### config.mk
export PLATFORM = asap7
export DESIGN_NAME = btn_reset_conditioner_flat
export DESIGN_NICKNAME = d
export VERILOG_FILES = /design/src/rtl/btn_reset_conditioner_pkg.sv /design/src/rtl/btn_reset_conditioner_if.sv /design/src/rtl/btn_reset_conditioner_debounce.sv /design/src/rtl/btn_reset_conditioner.sv /design/src/flat_wrapper.sv
export SDC_FILE = /design/constraint.sdc
export NUM_CORES = 1
export LEC_CHECK = 0
export BUFFER_PORTS_ARGS = -buffer_cell BUFx2_ASAP7_75t_R
export CAP_MARGIN = 15
export CORE_ASPECT_RATIO = 0.6
export CORE_MARGIN = 1
export CORE_UTILIZATION = 60
export CORNER = TC
export DETAILED_ROUTE_END_ITERATION = 10
export HOLD_SLACK_MARGIN = 2.0
export PLACE_DENSITY = 0.81
export SLEW_MARGIN = 20
export SYNTH_ARGS = -nofsm -noshare
export SYNTH_HDL_FRONTEND = slang
export SYNTH_SLANG_ARGS = --single-unit
### constraint.sdc
# times in ps, capacitances in fF
create_clock -name clk -period 600 [get_ports clk]
set_clock_uncertainty 15 [all_clocks]
set_input_delay 0 -clock clk [delete_from_list [all_inputs] [get_ports clk]]
set_output_delay 0 -clock clk [all_outputs]
set_load 2 [all_outputs]
### src/rtl/btn_reset_conditioner_pkg.sv
// Shared types and default timing constants for the board-side button/reset conditioner.
package otter_io_pkg;
  typedef enum logic [1:0] {HOLD, STRETCH, IDLE} rst_state_t;

  localparam int DB_CYCLES_DEF   = 16;
  localparam int RST_STRETCH_DEF = 8;
endpackage

### src/rtl/btn_reset_conditioner_if.sv
// Button pins in, debounced levels/edges and core reset out.
interface btn_reset_conditioner_if #(parameter int N_BTN = 5);
  logic [N_BTN-1:0] btn_raw;
  logic [N_BTN-1:0] btn_level;
  logic [N_BTN-1:0] btn_rise;
  logic [N_BTN-1:0] btn_fall;
  logic             sys_rst;

  modport master (output btn_raw, input btn_level, btn_rise, btn_fall, sys_rst);
  modport slave  (input btn_raw, output btn_level, btn_rise, btn_fall, sys_rst);
endinterface

### src/rtl/btn_reset_conditioner_debounce.sv
// One button channel: 2-flop synchroniser, stability counter, level and edge pulses.
module btn_debounce
  import otter_io_pkg::*;
#(
  parameter int DB_CYCLES = DB_CYCLES_DEF
) (
  input  logic clk,
  input  logic rst,
  input  logic raw,
  output logic level,
  output logic rise,
  output logic fall
);
  localparam int CW = $clog2(DB_CYCLES);

  logic          s1, s2;
  logic [CW-1:0] cnt;

  always_ff @(posedge clk) begin
    if (rst) begin
      s1    <= 1'b0;
      s2    <= 1'b0;
      cnt   <= '0;
      level <= 1'b0;
      rise  <= 1'b0;
      fall  <= 1'b0;
    end else begin
      s1   <= raw;
      s2   <= s1;
      rise <= 1'b0;
      fall <= 1'b0;
      if (s2 == level) begin
        cnt <= '0;
      end else if (cnt == CW'(DB_CYCLES - 1)) begin
        // s2 has disagreed with level for DB_CYCLES edges: accept it
        level <= s2;
        cnt   <= '0;
        rise  <= s2;
        fall  <= ~s2;
      end else begin
        cnt <= cnt + 1'b1;
      end
    end
  end
endmodule

### src/rtl/btn_reset_conditioner.sv
// Debounces N_BTN buttons and generates a stretched core reset from rst or the reset button.
module btn_reset_conditioner
  import otter_io_pkg::*;
#(
  parameter int N_BTN       = 5,
  parameter int DB_CYCLES   = DB_CYCLES_DEF,
  parameter int RST_EN      = 1,
  parameter int RST_IDX     = 4,
  parameter int RST_STRETCH = RST_STRETCH_DEF
) (
  input logic                    clk,
  input logic                    rst,
  btn_reset_conditioner_if.slave bus
);
  localparam int SW = (RST_STRETCH > 1) ? $clog2(RST_STRETCH) : 1;

  for (genvar i = 0; i < N_BTN; i++) begin : g_ch
    btn_debounce #(.DB_CYCLES(DB_CYCLES)) u_db (
      .clk   (clk),
      .rst   (rst),
      .raw   (bus.btn_raw[i]),
      .level (bus.btn_level[i]),
      .rise  (bus.btn_rise[i]),
      .fall  (bus.btn_fall[i])
    );
  end

  logic          req;
  rst_state_t    state, state_nxt;
  logic [SW-1:0] scnt, scnt_nxt;

  // req comes from the registered debounced level, so it is glitch-free
  assign req = (RST_EN != 0) && bus.btn_level[RST_IDX];

  always_ff @(posedge clk) begin
    if (rst) begin
      state       <= HOLD;
      scnt        <= '0;
      bus.sys_rst <= 1'b1;
    end else begin
      state       <= state_nxt;
      scnt        <= scnt_nxt;
      bus.sys_rst <= (state_nxt != IDLE);
    end
  end

  always_comb begin
    state_nxt = state;
    scnt_nxt  = scnt;
    case (state)
      HOLD: begin
        if (!req) begin
          state_nxt = STRETCH;
          scnt_nxt  = '0;
        end
      end
      STRETCH: begin
        if (req)                                 state_nxt = HOLD;
        else if (scnt == SW'(RST_STRETCH - 1))   state_nxt = IDLE;
        else                                     scnt_nxt  = scnt + 1'b1;
      end
      IDLE: begin
        if (req) state_nxt = HOLD;
      end
      default: state_nxt = HOLD;
    endcase
  end
endmodule

### src/flat_wrapper.sv
// flat-port wrapper written by rule: the top's interface ports become plain ports
module btn_reset_conditioner_flat import otter_io_pkg::*;
#(
  parameter int N_BTN       = 5,
  parameter int DB_CYCLES   = DB_CYCLES_DEF,
  parameter int RST_EN      = 1,
  parameter int RST_IDX     = 4,
  parameter int RST_STRETCH = RST_STRETCH_DEF
)
  (clk, rst, bus_btn_raw, bus_btn_level, bus_btn_rise, bus_btn_fall, bus_sys_rst);
  btn_reset_conditioner_if #(.N_BTN(N_BTN)) bus_i ();
  input logic clk;
  input logic rst;
  input wire logic [$bits(bus_i.btn_raw)-1:0] bus_btn_raw;
  output wire logic [$bits(bus_i.btn_level)-1:0] bus_btn_level;
  output wire logic [$bits(bus_i.btn_rise)-1:0] bus_btn_rise;
  output wire logic [$bits(bus_i.btn_fall)-1:0] bus_btn_fall;
  output wire logic [$bits(bus_i.sys_rst)-1:0] bus_sys_rst;
  assign bus_i.btn_raw = bus_btn_raw;
  assign bus_btn_level = bus_i.btn_level;
  assign bus_btn_rise = bus_i.btn_rise;
  assign bus_btn_fall = bus_i.btn_fall;
  assign bus_sys_rst = bus_i.sys_rst;
  btn_reset_conditioner #(.N_BTN(N_BTN), .DB_CYCLES(DB_CYCLES), .RST_EN(RST_EN), .RST_IDX(RST_IDX), .RST_STRETCH(RST_STRETCH)) u_core (.clk(clk), .rst(rst), .bus(bus_i));
endmodule
==> out/results.txt, run 1 <==
Drt drc -> 0
Layout area overhead -> 12.3%
Die W -> 10.9 um
IO buf count -> 22
TritonCTS clock tree -> done
First-pass GRT wire length -> 688 um
Part of the power in registers -> 0.677
Final setup viols -> 0
Post-synthesis simple-gate area fraction -> 0.247
ANT cells -> 0
Compound-cell area share of the yosys netlist -> 0.0717
Status -> finished clean
Most frequent cells in the layout -> 52 x BUFx2, 51 x DFFHQNx1, 30 x AND3x1
H-tree depth -> 2
XOR/XNOR Fraction of Synth Area -> 0.0568
Flop2flop setup slack -> 370 ps
Wire per inst -> 1.42 um
Fmax -> 4350 MHz
Crit Path Class -> reg -> reg
ANT nets after route -> 0
Commonest non-fill, non-tap cell in the layout -> BUFx2
CP arrival -> 262 ps
WL final -> 395 um
Worst-Margin Slew -> 136 ps
Synthesized cell area -> 28.3 um^2
Sw Ratio -> 0.229
Setup TNS -> 0 ps
Critical Path Fanout Max -> 5
CP required -> 632 ps
CTS clock-pin slew for the worst setup and hold paths -> 42 ps
Slew margin rel. -> 0.574
Synth Register Bits -> 51
Adder-Cell Fraction of Synth Area -> 0
Final hold violations -> 0
TritonCTS buffer count -> 5
CTS Sinks -> 51
Clock latency on the worst-skew pair -> 57 ps
DP HPWL -> 279 um
Tcrit/Tclk final -> 0.383
Via count -> 1,693
Final total power -> 0.000151 W
Die area -> 79.4 um^2
HP Class -> in -> reg
DP Worst Slack -> 369 ps
Initial Util -> 0.626
Vias per std cell -> 6.09
Number of global-route vias before repair -> 1,695
Gr ovfl total -> 0
Row Count -> 19
LEAKAGE -> 28.0 nW
Post-cts sizing count -> 0
DIE HEIGHT -> 7.32 um
Period minus WS final -> 230 ps
Worst setup EP type -> register
Multi-input logic area -> 10.6 um^2
Setup crit start kind -> register
GPL Wtd Cong -> 0.524
Clock buffer depth -> 2
GRT Total Usage -> 0.0671
Worst vdd rail ir drop -> 1680 uV
Layout fillers -> 220
Final Core Density -> 0.703
Power density over the cells -> 4760 mW/mm^2
Syn Area/Cell -> 0.137 um^2
Cell variety after synth -> 20
Largest net degree at the start of global routing -> 23
I/O pin cnt -> 23
Syn_nets -> 214
Largest family of logic cells by synthesized area -> simple AND/OR/NAND/NOR gates
Max-cap violations -> 0
Initial DRC count -> 30
Worst Slack Setup Final -> 370 ps
Reg area -> 14.9 um^2
Mapped Cells -> 207
Share of cells above drive strength 1 -> 0.346
RSZ-0062 raised after global routing -> false
Clock network fraction of design power -> 0.268
Final #Nets -> 247
Seq/Total Area, Yosys -> 0.526
Max Slew Vio Count -> 0
Core area -> 45.2 um^2
NetSw -> 0.0000346 W
Ys Warns -> 1
Logic pwr share -> 0.054
Root Driver -> BUFx2
P_int -> 0.000117 W
DR pass1 iterations -> 4
[final timing paths]
check	startpoint	endpoint	cells past startpoint
worst max-delay path	u_core.g_ch[4].u_db.cnt[0]	u_core.g_ch[4].u_db.rise	4
worst min-delay path	bus_btn_raw[0]	u_core.g_ch[0].u_db.s1	6
worst max register to register	u_core.g_ch[4].u_db.cnt[0]	u_core.g_ch[4].u_db.rise	4
worst min register to register	u_core.g_ch[1].u_db.s1	u_core.g_ch[1].u_db.s2	1
[power groups by stage]
stage               sequential [W]  clock (W)  combinational (W)
finish                    0.000102  0.0000406         0.00000823
detailed placement        0.000107          0         0.00000563
global placement          0.000107          0         0.00000548
CTS                       0.000102  0.0000408         0.00000819
global route              0.000103  0.0000431         0.00000867
floorplan                 0.000107          0         0.00000498
[cells in the mapped netlist, drive strengths merged]
cell / instances / share of area
AND2: 11 / 0.034
NOR2: 10 / 0.031
OR3: 8 / 0.025
OR2: 5 / 0.015
AND3: 30 / 0.093
OR4: 5 / 0.018
OA21: 1 / 0.0036
AO21: 7 / 0.022
AOI21: 4 / 0.017
OAI21: 5 / 0.021
OA211: 1 / 0.0041
INV: 29 / 0.046
DFFHQN: 51 / 0.53
NAND2: 8 / 0.025
AO221: 1 / 0.0052
XOR2: 10 / 0.057
BUF: 20 / 0.053
NOR3: 1 / 0.0057
[sequential cells by signal, indices dropped and copies added (netlist names)]
name                    cells
u_core.g_ch.u_db.s1         5
u_core.bus.sys_rst          1
u_core.g_ch.u_db.cnt       20
u_core.state                2
u_core.g_ch.u_db.fall       5
u_core.g_ch.u_db.level      5
u_core.g_ch.u_db.rise       5
u_core.scnt                 3
u_core.g_ch.u_db.s2         5
[timing repair]
action	4_1_cts	5_1_grt
endpoints found under the hold margin	21	0
setup buffers	0	0
hold buffers	24	0
[metal layers]
layer / vias up / track usage / wire [um]
M5: 0 / 0.0221 / 12
M4: 20 / 0.0305 / 33
M7: - / 0 / 0
M1: 707 / - / -
M3: 75 / 0.145 / 193
M2: 891 / 0.129 / 155
M6: 0 / 0 / 0
[layout make-up]
type                    count  share of cell area
clock inverters             1             0.00230
flip-flops and latches     51               0.469
inverters                  29              0.0409
multi-input cells         107               0.334
repair buffers             46               0.106
clock buffers               6              0.0138
well taps                  38              0.0349
[cell families after synthesis]
group / count (synthesis)
simple gates: 78
xor+xnor: 10
buf+inv: 49
compound gates: 19
flops: 51
[stage by stage]
stage                     cell area (um^2)  hold WS [ps]  cells
after floorplan                       28.3         -8.95    207
after global placement                29.5          7.85    247
after detailed placement              29.5          7.79    247
after CTS                             31.7          5.87    278
after global routing                  31.7          4.66    278
final                                 31.7          5.88    278
[worst max-delay path, cell delays in order (launching register included)]
cell and delay (ps):
DFFHQNx1 73, OR3x1 43, OR2x2 34, OR4x1 44, INVx2 10
Note: power is estimated with default switching activity, not from simulation.
==> run 2, diff against run 1 <==
--- a/config.mk
+++ b/config.mk
@@ -9,11 +9,11 @@
 export CAP_MARGIN = 15
 export CORE_ASPECT_RATIO = 0.6
 export CORE_MARGIN = 1
-export CORE_UTILIZATION = 60
+export CORE_UTILIZATION = 58
 export CORNER = TC
 export DETAILED_ROUTE_END_ITERATION = 10
 export HOLD_SLACK_MARGIN = 2.0
-export PLACE_DENSITY = 0.81
+export PLACE_DENSITY = 0.78
 export SLEW_MARGIN = 20
 export SYNTH_ARGS = -nofsm -noshare
 export SYNTH_HDL_FRONTEND = slang
==> constraint.sdc (replaced) <==
# times in ps, capacitances in fF
create_clock -name clk -period 220 [get_ports clk]
set_clock_uncertainty 15 [all_clocks]
set_input_delay 0 -clock clk [delete_from_list [all_inputs] [get_ports clk]]
set_output_delay 0 -clock clk [all_outputs]
set_load 2 [all_outputs]
==> out/results.txt, run 2 (same netlist as run 1, synthesis figures left out) <==
Status -> finished clean (unchanged)
CP arrival -> 250 ps (was 262 ps)
Placed cells -> 262 (was 247)
Layout area overhead -> 18.7% (was 12.3%)
Vias per std cell -> 5.80 (was 6.09)
TritonCTS clock tree -> done (unchanged)
WL final -> 392 um (was 395 um)
Slew margin rel. -> 0.836 (was 0.574)
TritonCTS buffer count -> 5 (unchanged)
Final hold violations -> 0 (unchanged)
Fmax -> 4650 MHz (was 4350 MHz)
Die W -> 11.0 um (was 10.9 um)
Slowest stage delay, CP -> 66 ps (was 73 ps)
Slowest stage cell on the critical path -> DFFHQNx1 (unchanged)
Hold path cells -> 6 (unchanged)
Largest net degree at the start of global routing -> 17 (was 23)
Multi-input logic area -> 10.6 um^2 (unchanged)
ANT nets after route -> 0 (unchanged)
Most frequent cells in the layout -> 51 x BUFx2, 50 x DFFHQNx1, 30 x AND3x1 (was 52 x BUFx2, 51 x DFFHQNx1, 30 x AND3x1)
Max reg flops -> 20 (unchanged)
Buffer and inverter count on the worst path -> 1 (unchanged)
H-tree depth -> 2 (unchanged)
Number of global-route vias before repair -> 1,755 (was 1,695)
Layout fillers -> 218 (was 220)
First-pass GRT wire length -> 722 um (was 688 um)
Wire per inst -> 1.32 um (was 1.42 um)
Via count -> 1,716 (was 1,693)
CTS Sinks -> 51 (unchanged)
LEAKAGE -> 31.6 nW (was 28.0 nW)
Clock latency on the worst-skew pair -> 56 ps (was 57 ps)
Critical Path Fanout Max -> 5 (unchanged)
Root Driver -> BUFx2 (unchanged)
Share of cells above drive strength 1 -> 0.395 (was 0.346)
Fin cells -> 296 (was 278)
Commonest non-fill, non-tap cell in the layout -> BUFx2 (unchanged)
Crit path max-delay family -> simple AND/OR/NAND/NOR gates (unchanged)
Drt drc -> 0 (unchanged)
Wire length on M2 -> 149 um (was 155 um)
Initial DRC count -> 29 (was 30)
Tcrit/Tclk final -> 0.977 (was 0.383)
Reg area -> 14.9 um^2 (about the same)
HP Class -> in -> reg (unchanged)
Initial Util -> 0.614 (was 0.626)
Max Slew Vio Count -> 0 (unchanged)
CTS clock-pin slew for the worst setup and hold paths -> 46 ps (was 42 ps)
R2R depth -> 4 (unchanged)
GPL Wtd Cong -> 0.533 (was 0.524)
Setup crit start kind -> register (unchanged)
WL M3 -> 197 um (was 193 um)
Max-cap violations -> 0 (unchanged)
Clock buffer depth -> 2 (unchanged)
Crit path cell chain -> OR3x1 > OR2x2 > OR4x1 > INVx2 (unchanged)
ANT cells -> 0 (unchanged)
Row Count -> 19 (unchanged)
RSZ-0062 raised after global routing -> false (unchanged)
DP HPWL -> 281 um (was 279 um)
DIE HEIGHT -> 7.41 um (was 7.32 um)
Power density over the cells -> 13,100 mW/mm^2 (was 4760 mW/mm^2)
DR pass1 iterations -> 2 (was 4)
Final setup viols -> 0 (unchanged)
Die area -> 81.5 um^2 (was 79.4 um^2)
Worst setup EP type -> register (unchanged)
Period minus WS final -> 215 ps (was 230 ps)
Worst-Margin Slew -> 52.6 ps (was 136 ps)
Most flops, register -> u_core.g_ch.u_db.cnt (unchanged)
CP required -> 255 ps (was 632 ps)
M4 WL -> 28 um (was 33 um)
I/O pin cnt -> 23 (unchanged)
Final Core Density -> 0.730 (was 0.703)
Final #Nets -> 264 (was 247)
Setup TNS -> 0 ps (unchanged)
Final total power -> 0.000441 W (was 0.000151 W)
Critical path depth -> 4 (unchanged)
Gr ovfl total -> 0 (unchanged)
Crit Path Class -> reg -> reg (unchanged)
Core area -> 46.0 um^2 (was 45.2 um^2)
GRT Total Usage -> 0.0682 (was 0.0671)
IO buf count -> 22 (unchanged)
Worst vdd rail ir drop -> 4520 uV (was 1680 uV)
-- run 2: cell count changes in the layout (fill, tap and decap cells not counted), sizes merged --
cell,before,now
BUF,52,70
-- run 2: routing by layer --
layer / GRT usage / vias to the layer above / share of wire
M1: - / 742 / -
M2: 0.136 / 872 / 0.38
M3: 0.148 / 80 / 0.50
M4: 0.0250 / 22 / 0.071
M5: 0.0235 / 0 / 0.043
M6: 0 / 0 / 0
M7: 0 / - / 0
-- run 2: what timing repair did --
item,4_1_cts,5_1_grt
setup endpoints to repair,1,1
resized for setup,1,0
setup buffers,0,2
hold endpoints to repair,51,0
hold buffers,24,0
-- run 2: area by class of cell --
type	instances	share of cell area
clock buffer	7	0.0204
clock inverter	1	0.00217
inverter	29	0.0387
multi-input combinational	107	0.316
sequential	51	0.444
tap	38	0.0330
timing repair buffer	63	0.146
-- run 2: worst register-to-register path, stage delays in order, from the launching register on --
cell      delay, ps
DFFHQNx1         66
OR3x1            42
OR2x2            34
OR4x1            43
INVx2             9
-- run 2: power by group --
part	switching, W	internal [W]
registers	0.00000320	0.000275
logic	0.0000112	0.0000157
clock network	0.0000834	0.0000525
-- run 2: final timing paths --
check / startpoint / endpoint / slack [ps]
max: u_core.g_ch[4].u_db.cnt[2] / u_core.g_ch[4].u_db.rise / 5
min reg2reg: u_core.g_ch[1].u_db.s1 / u_core.g_ch[1].u_db.s2 / 30
min: bus_btn_raw[2] / u_core.g_ch[2].u_db.s1 / 7
max reg2reg: u_core.g_ch[4].u_db.cnt[2] / u_core.g_ch[4].u_db.rise / 5
-- run 2: through the flow --
stage	area [um^2]	setup slack, ps	hold slack (ps)
finish	33.5	5.13	6.79
global route	33.5	3.10	3.46
CTS	33.3	2.14	4.51
detailed placement	30.8	9.81	7.95
global placement	30.8	13.9	7.62
floorplan	28.3	8.30	-8.95
==> run 3, diff against run 2 <==
==> constraint.sdc (replaced) <==
# times in ps, capacitances in fF
create_clock -name clk -period 220 [get_ports clk]
set_clock_uncertainty 15 [all_clocks]
set_input_delay 44 -clock clk [delete_from_list [all_inputs] [get_ports clk]]
set_output_delay 44 -clock clk [all_outputs]
set_load 2 [all_outputs]
==> out/results.txt, run 3 (same netlist as run 1, synthesis figures left out) <==
Status -> finished clean (unchanged)
Slowest stage cell on the critical path -> DFFHQNx2 (was DFFHQNx1)
Final total power -> 0.000431 W (was 0.000441 W)
DP Worst Slack -> 9.54 ps (was 9.81 ps)
Tcrit/Tclk final -> 0.993 (was 0.977)
DIE HEIGHT -> 7.41 um (unchanged)
IO buf count -> 22 (unchanged)
Wire per inst -> 1.33 um (was 1.32 um)
Crit path cell chain -> INVx3 > BUFx6f (was OR3x1 > OR2x2 > OR4x1 > INVx2)
Worst vdd rail ir drop -> 4480 uV (was 4520 uV)
Power density over the cells -> 13,200 mW/mm^2 (was 13,100 mW/mm^2)
HP Class -> in -> reg (unchanged)
Final hold violations -> 0 (unchanged)
Max-cap violations -> 0 (unchanged)
Number of global-route vias before repair -> 1,624 (was 1,755)
Commonest non-fill, non-tap cell in the layout -> DFFHQNx1 (was BUFx2)
CP arrival -> 160 ps (was 250 ps)
Crit Path Class -> reg -> out (was reg -> reg)
WL final -> 377 um (was 392 um)
Core area -> 46.0 um^2 (unchanged)
H-tree depth -> 2 (unchanged)
Buffer and inverter count on the worst path -> 2 (was 1)
Slowest stage delay, CP -> 74 ps (was 66 ps)
CP required -> 161 ps (was 255 ps)
Share of cells above drive strength 1 -> 0.370 (was 0.395)
Final #Nets -> 253 (was 264)
ANT cells -> 0 (unchanged)
Max reg flops -> 20 (unchanged)
ANT nets after route -> 0 (unchanged)
Final Core Density -> 0.713 (was 0.730)
Row Count -> 19 (unchanged)
Most flops, register -> u_core.g_ch.u_db.cnt (unchanged)
Post-route cell area -> 32.8 um^2 (was 33.5 um^2)
Worst setup EP type -> output pin (was register)
First-pass GRT wire length -> 665 um (was 722 um)
GRT Total Usage -> 0.0626 (was 0.0682)
Fmax -> 4580 MHz (was 4650 MHz)
Initial DRC count -> 43 (was 29)
CTS clock-pin slew for the worst setup and hold paths -> 42 ps (was 46 ps)
Gr ovfl total -> 0 (unchanged)
RSZ-0062 raised after global routing -> true (was false)
Vias per std cell -> 5.90 (was 5.80)
CTS Sinks -> 51 (unchanged)
Largest net degree at the start of global routing -> 17 (unchanged)
Final setup viols -> 0 (unchanged)
Die area -> 81.5 um^2 (unchanged)
Layout area overhead -> 16.0% (was 18.7%)
Setup TNS -> 0 ps (unchanged)
DP HPWL -> 282 um (was 281 um)
DR pass1 iterations -> 4 (was 2)
GPL Wtd Cong -> 0.531 (was 0.533)
TritonCTS buffer count -> 5 (unchanged)
Period minus WS final -> 219 ps (was 215 ps)
Most frequent cells in the layout -> 50 x DFFHQNx1, 35 x BUFx2, 30 x AND3x1 (was 51 x BUFx2, 50 x DFFHQNx1, 30 x AND3x1)
Layout fillers -> 236 (was 218)
TritonCTS clock tree -> done (unchanged)
Crit path max-delay family -> flip-flops (was simple AND/OR/NAND/NOR gates)
Critical Path Fanout Max -> 2 (was 5)
Clock latency on the worst-skew pair -> 56 ps (about the same)
I/O pin cnt -> 23 (unchanged)
LEAKAGE -> 31.3 nW (was 31.6 nW)
Setup crit start kind -> register (unchanged)
Die W -> 11.0 um (unchanged)
Worst-Margin Slew -> 54.4 ps (was 52.6 ps)
Placed cell area -> 30.8 um^2 (unchanged)
Via count -> 1,677 (was 1,716)
Max Slew Vio Count -> 0 (unchanged)
Slew margin rel. -> 0.830 (was 0.836)
Root Driver -> BUFx2 (unchanged)
Initial Util -> 0.614 (unchanged)
Drt drc -> 0 (unchanged)
Worst Slack Setup Final -> 1.44 ps (was 5.13 ps)
Clock buffer depth -> 2 (unchanged)
[run 3: cell count changes in the layout (fill, tap and decap cells not counted), sizes merged]
cell  before  now
INV       30   29
BUF       70   59
[run 3: per-stage QoR]
| step | hold slack (ps) | std cells |
|---|---|---|
| after floorplan | 33.9 | 207 |
| after global placement | 34.0 | 262 |
| after CTS | 13.6 | 283 |
| after detailed placement | 34.4 | 262 |
| final | 14.3 | 284 |
| after global routing | 13.0 | 284 |
[run 3: final timing paths]
kind	from	endpoint	slack (ps)	depth (start not counted)
worst min-delay path	rst	u_core.g_ch[1].u_db.s2	14	3
worst min register to register	u_core.g_ch[1].u_db.s1	u_core.g_ch[1].u_db.s2	28	1
worst max-delay path	u_core.g_ch[4].u_db.level	bus_btn_level[4]	1	2
worst max register to register	u_core.g_ch[4].u_db.cnt[2]	u_core.g_ch[4].u_db.rise	5	4
[run 3: power breakdown]
| part | leakage (nW) | switching, W | internal [W] |
|---|---|---|---|
| Combinational | 19.2 | 0.0000101 | 0.0000125 |
| Sequential | 11.3 | 0.00000321 | 0.000275 |
| Clock | 0.784 | 0.0000796 | 0.0000506 |
| Total | 31.3 | 0.0000929 | 0.000338 |
[run 3: repair_timing]
action,4_1_cts,5_1_grt
hold endpoints to repair,5,0
setup buffers,4,1
gates resized for setup,5,1
hold buffers,10,0
setup endpoints to repair,3,3
[run 3: final cells by class]
cell class | instances | area, um^2 | area share
Multi-Input combinational cell | 107 | 10.6 | 0.323
Tap cell | 38 | 1.11 | 0.0338
Timing Repair Buffer | 52 | 4.17 | 0.127
Clock buffer | 7 | 0.685 | 0.0209
Sequential cell | 51 | 14.9 | 0.454
Inverter | 29 | 1.33 | 0.0405
[run 3: tightest hold or removal path, cell delays in order]
cell and delay (ps):
BUFx2 14, BUFx3 31, NOR2x1 14
[run 3: layer usage]
layer,track usage,wire length [um],vias up
M2,0.128,151,873
M4,0.0260,24,21
M3,0.136,187,64
M5,0.0146,14,0
M6,0,0,0
M7,0,0,-
M1,-,-,719
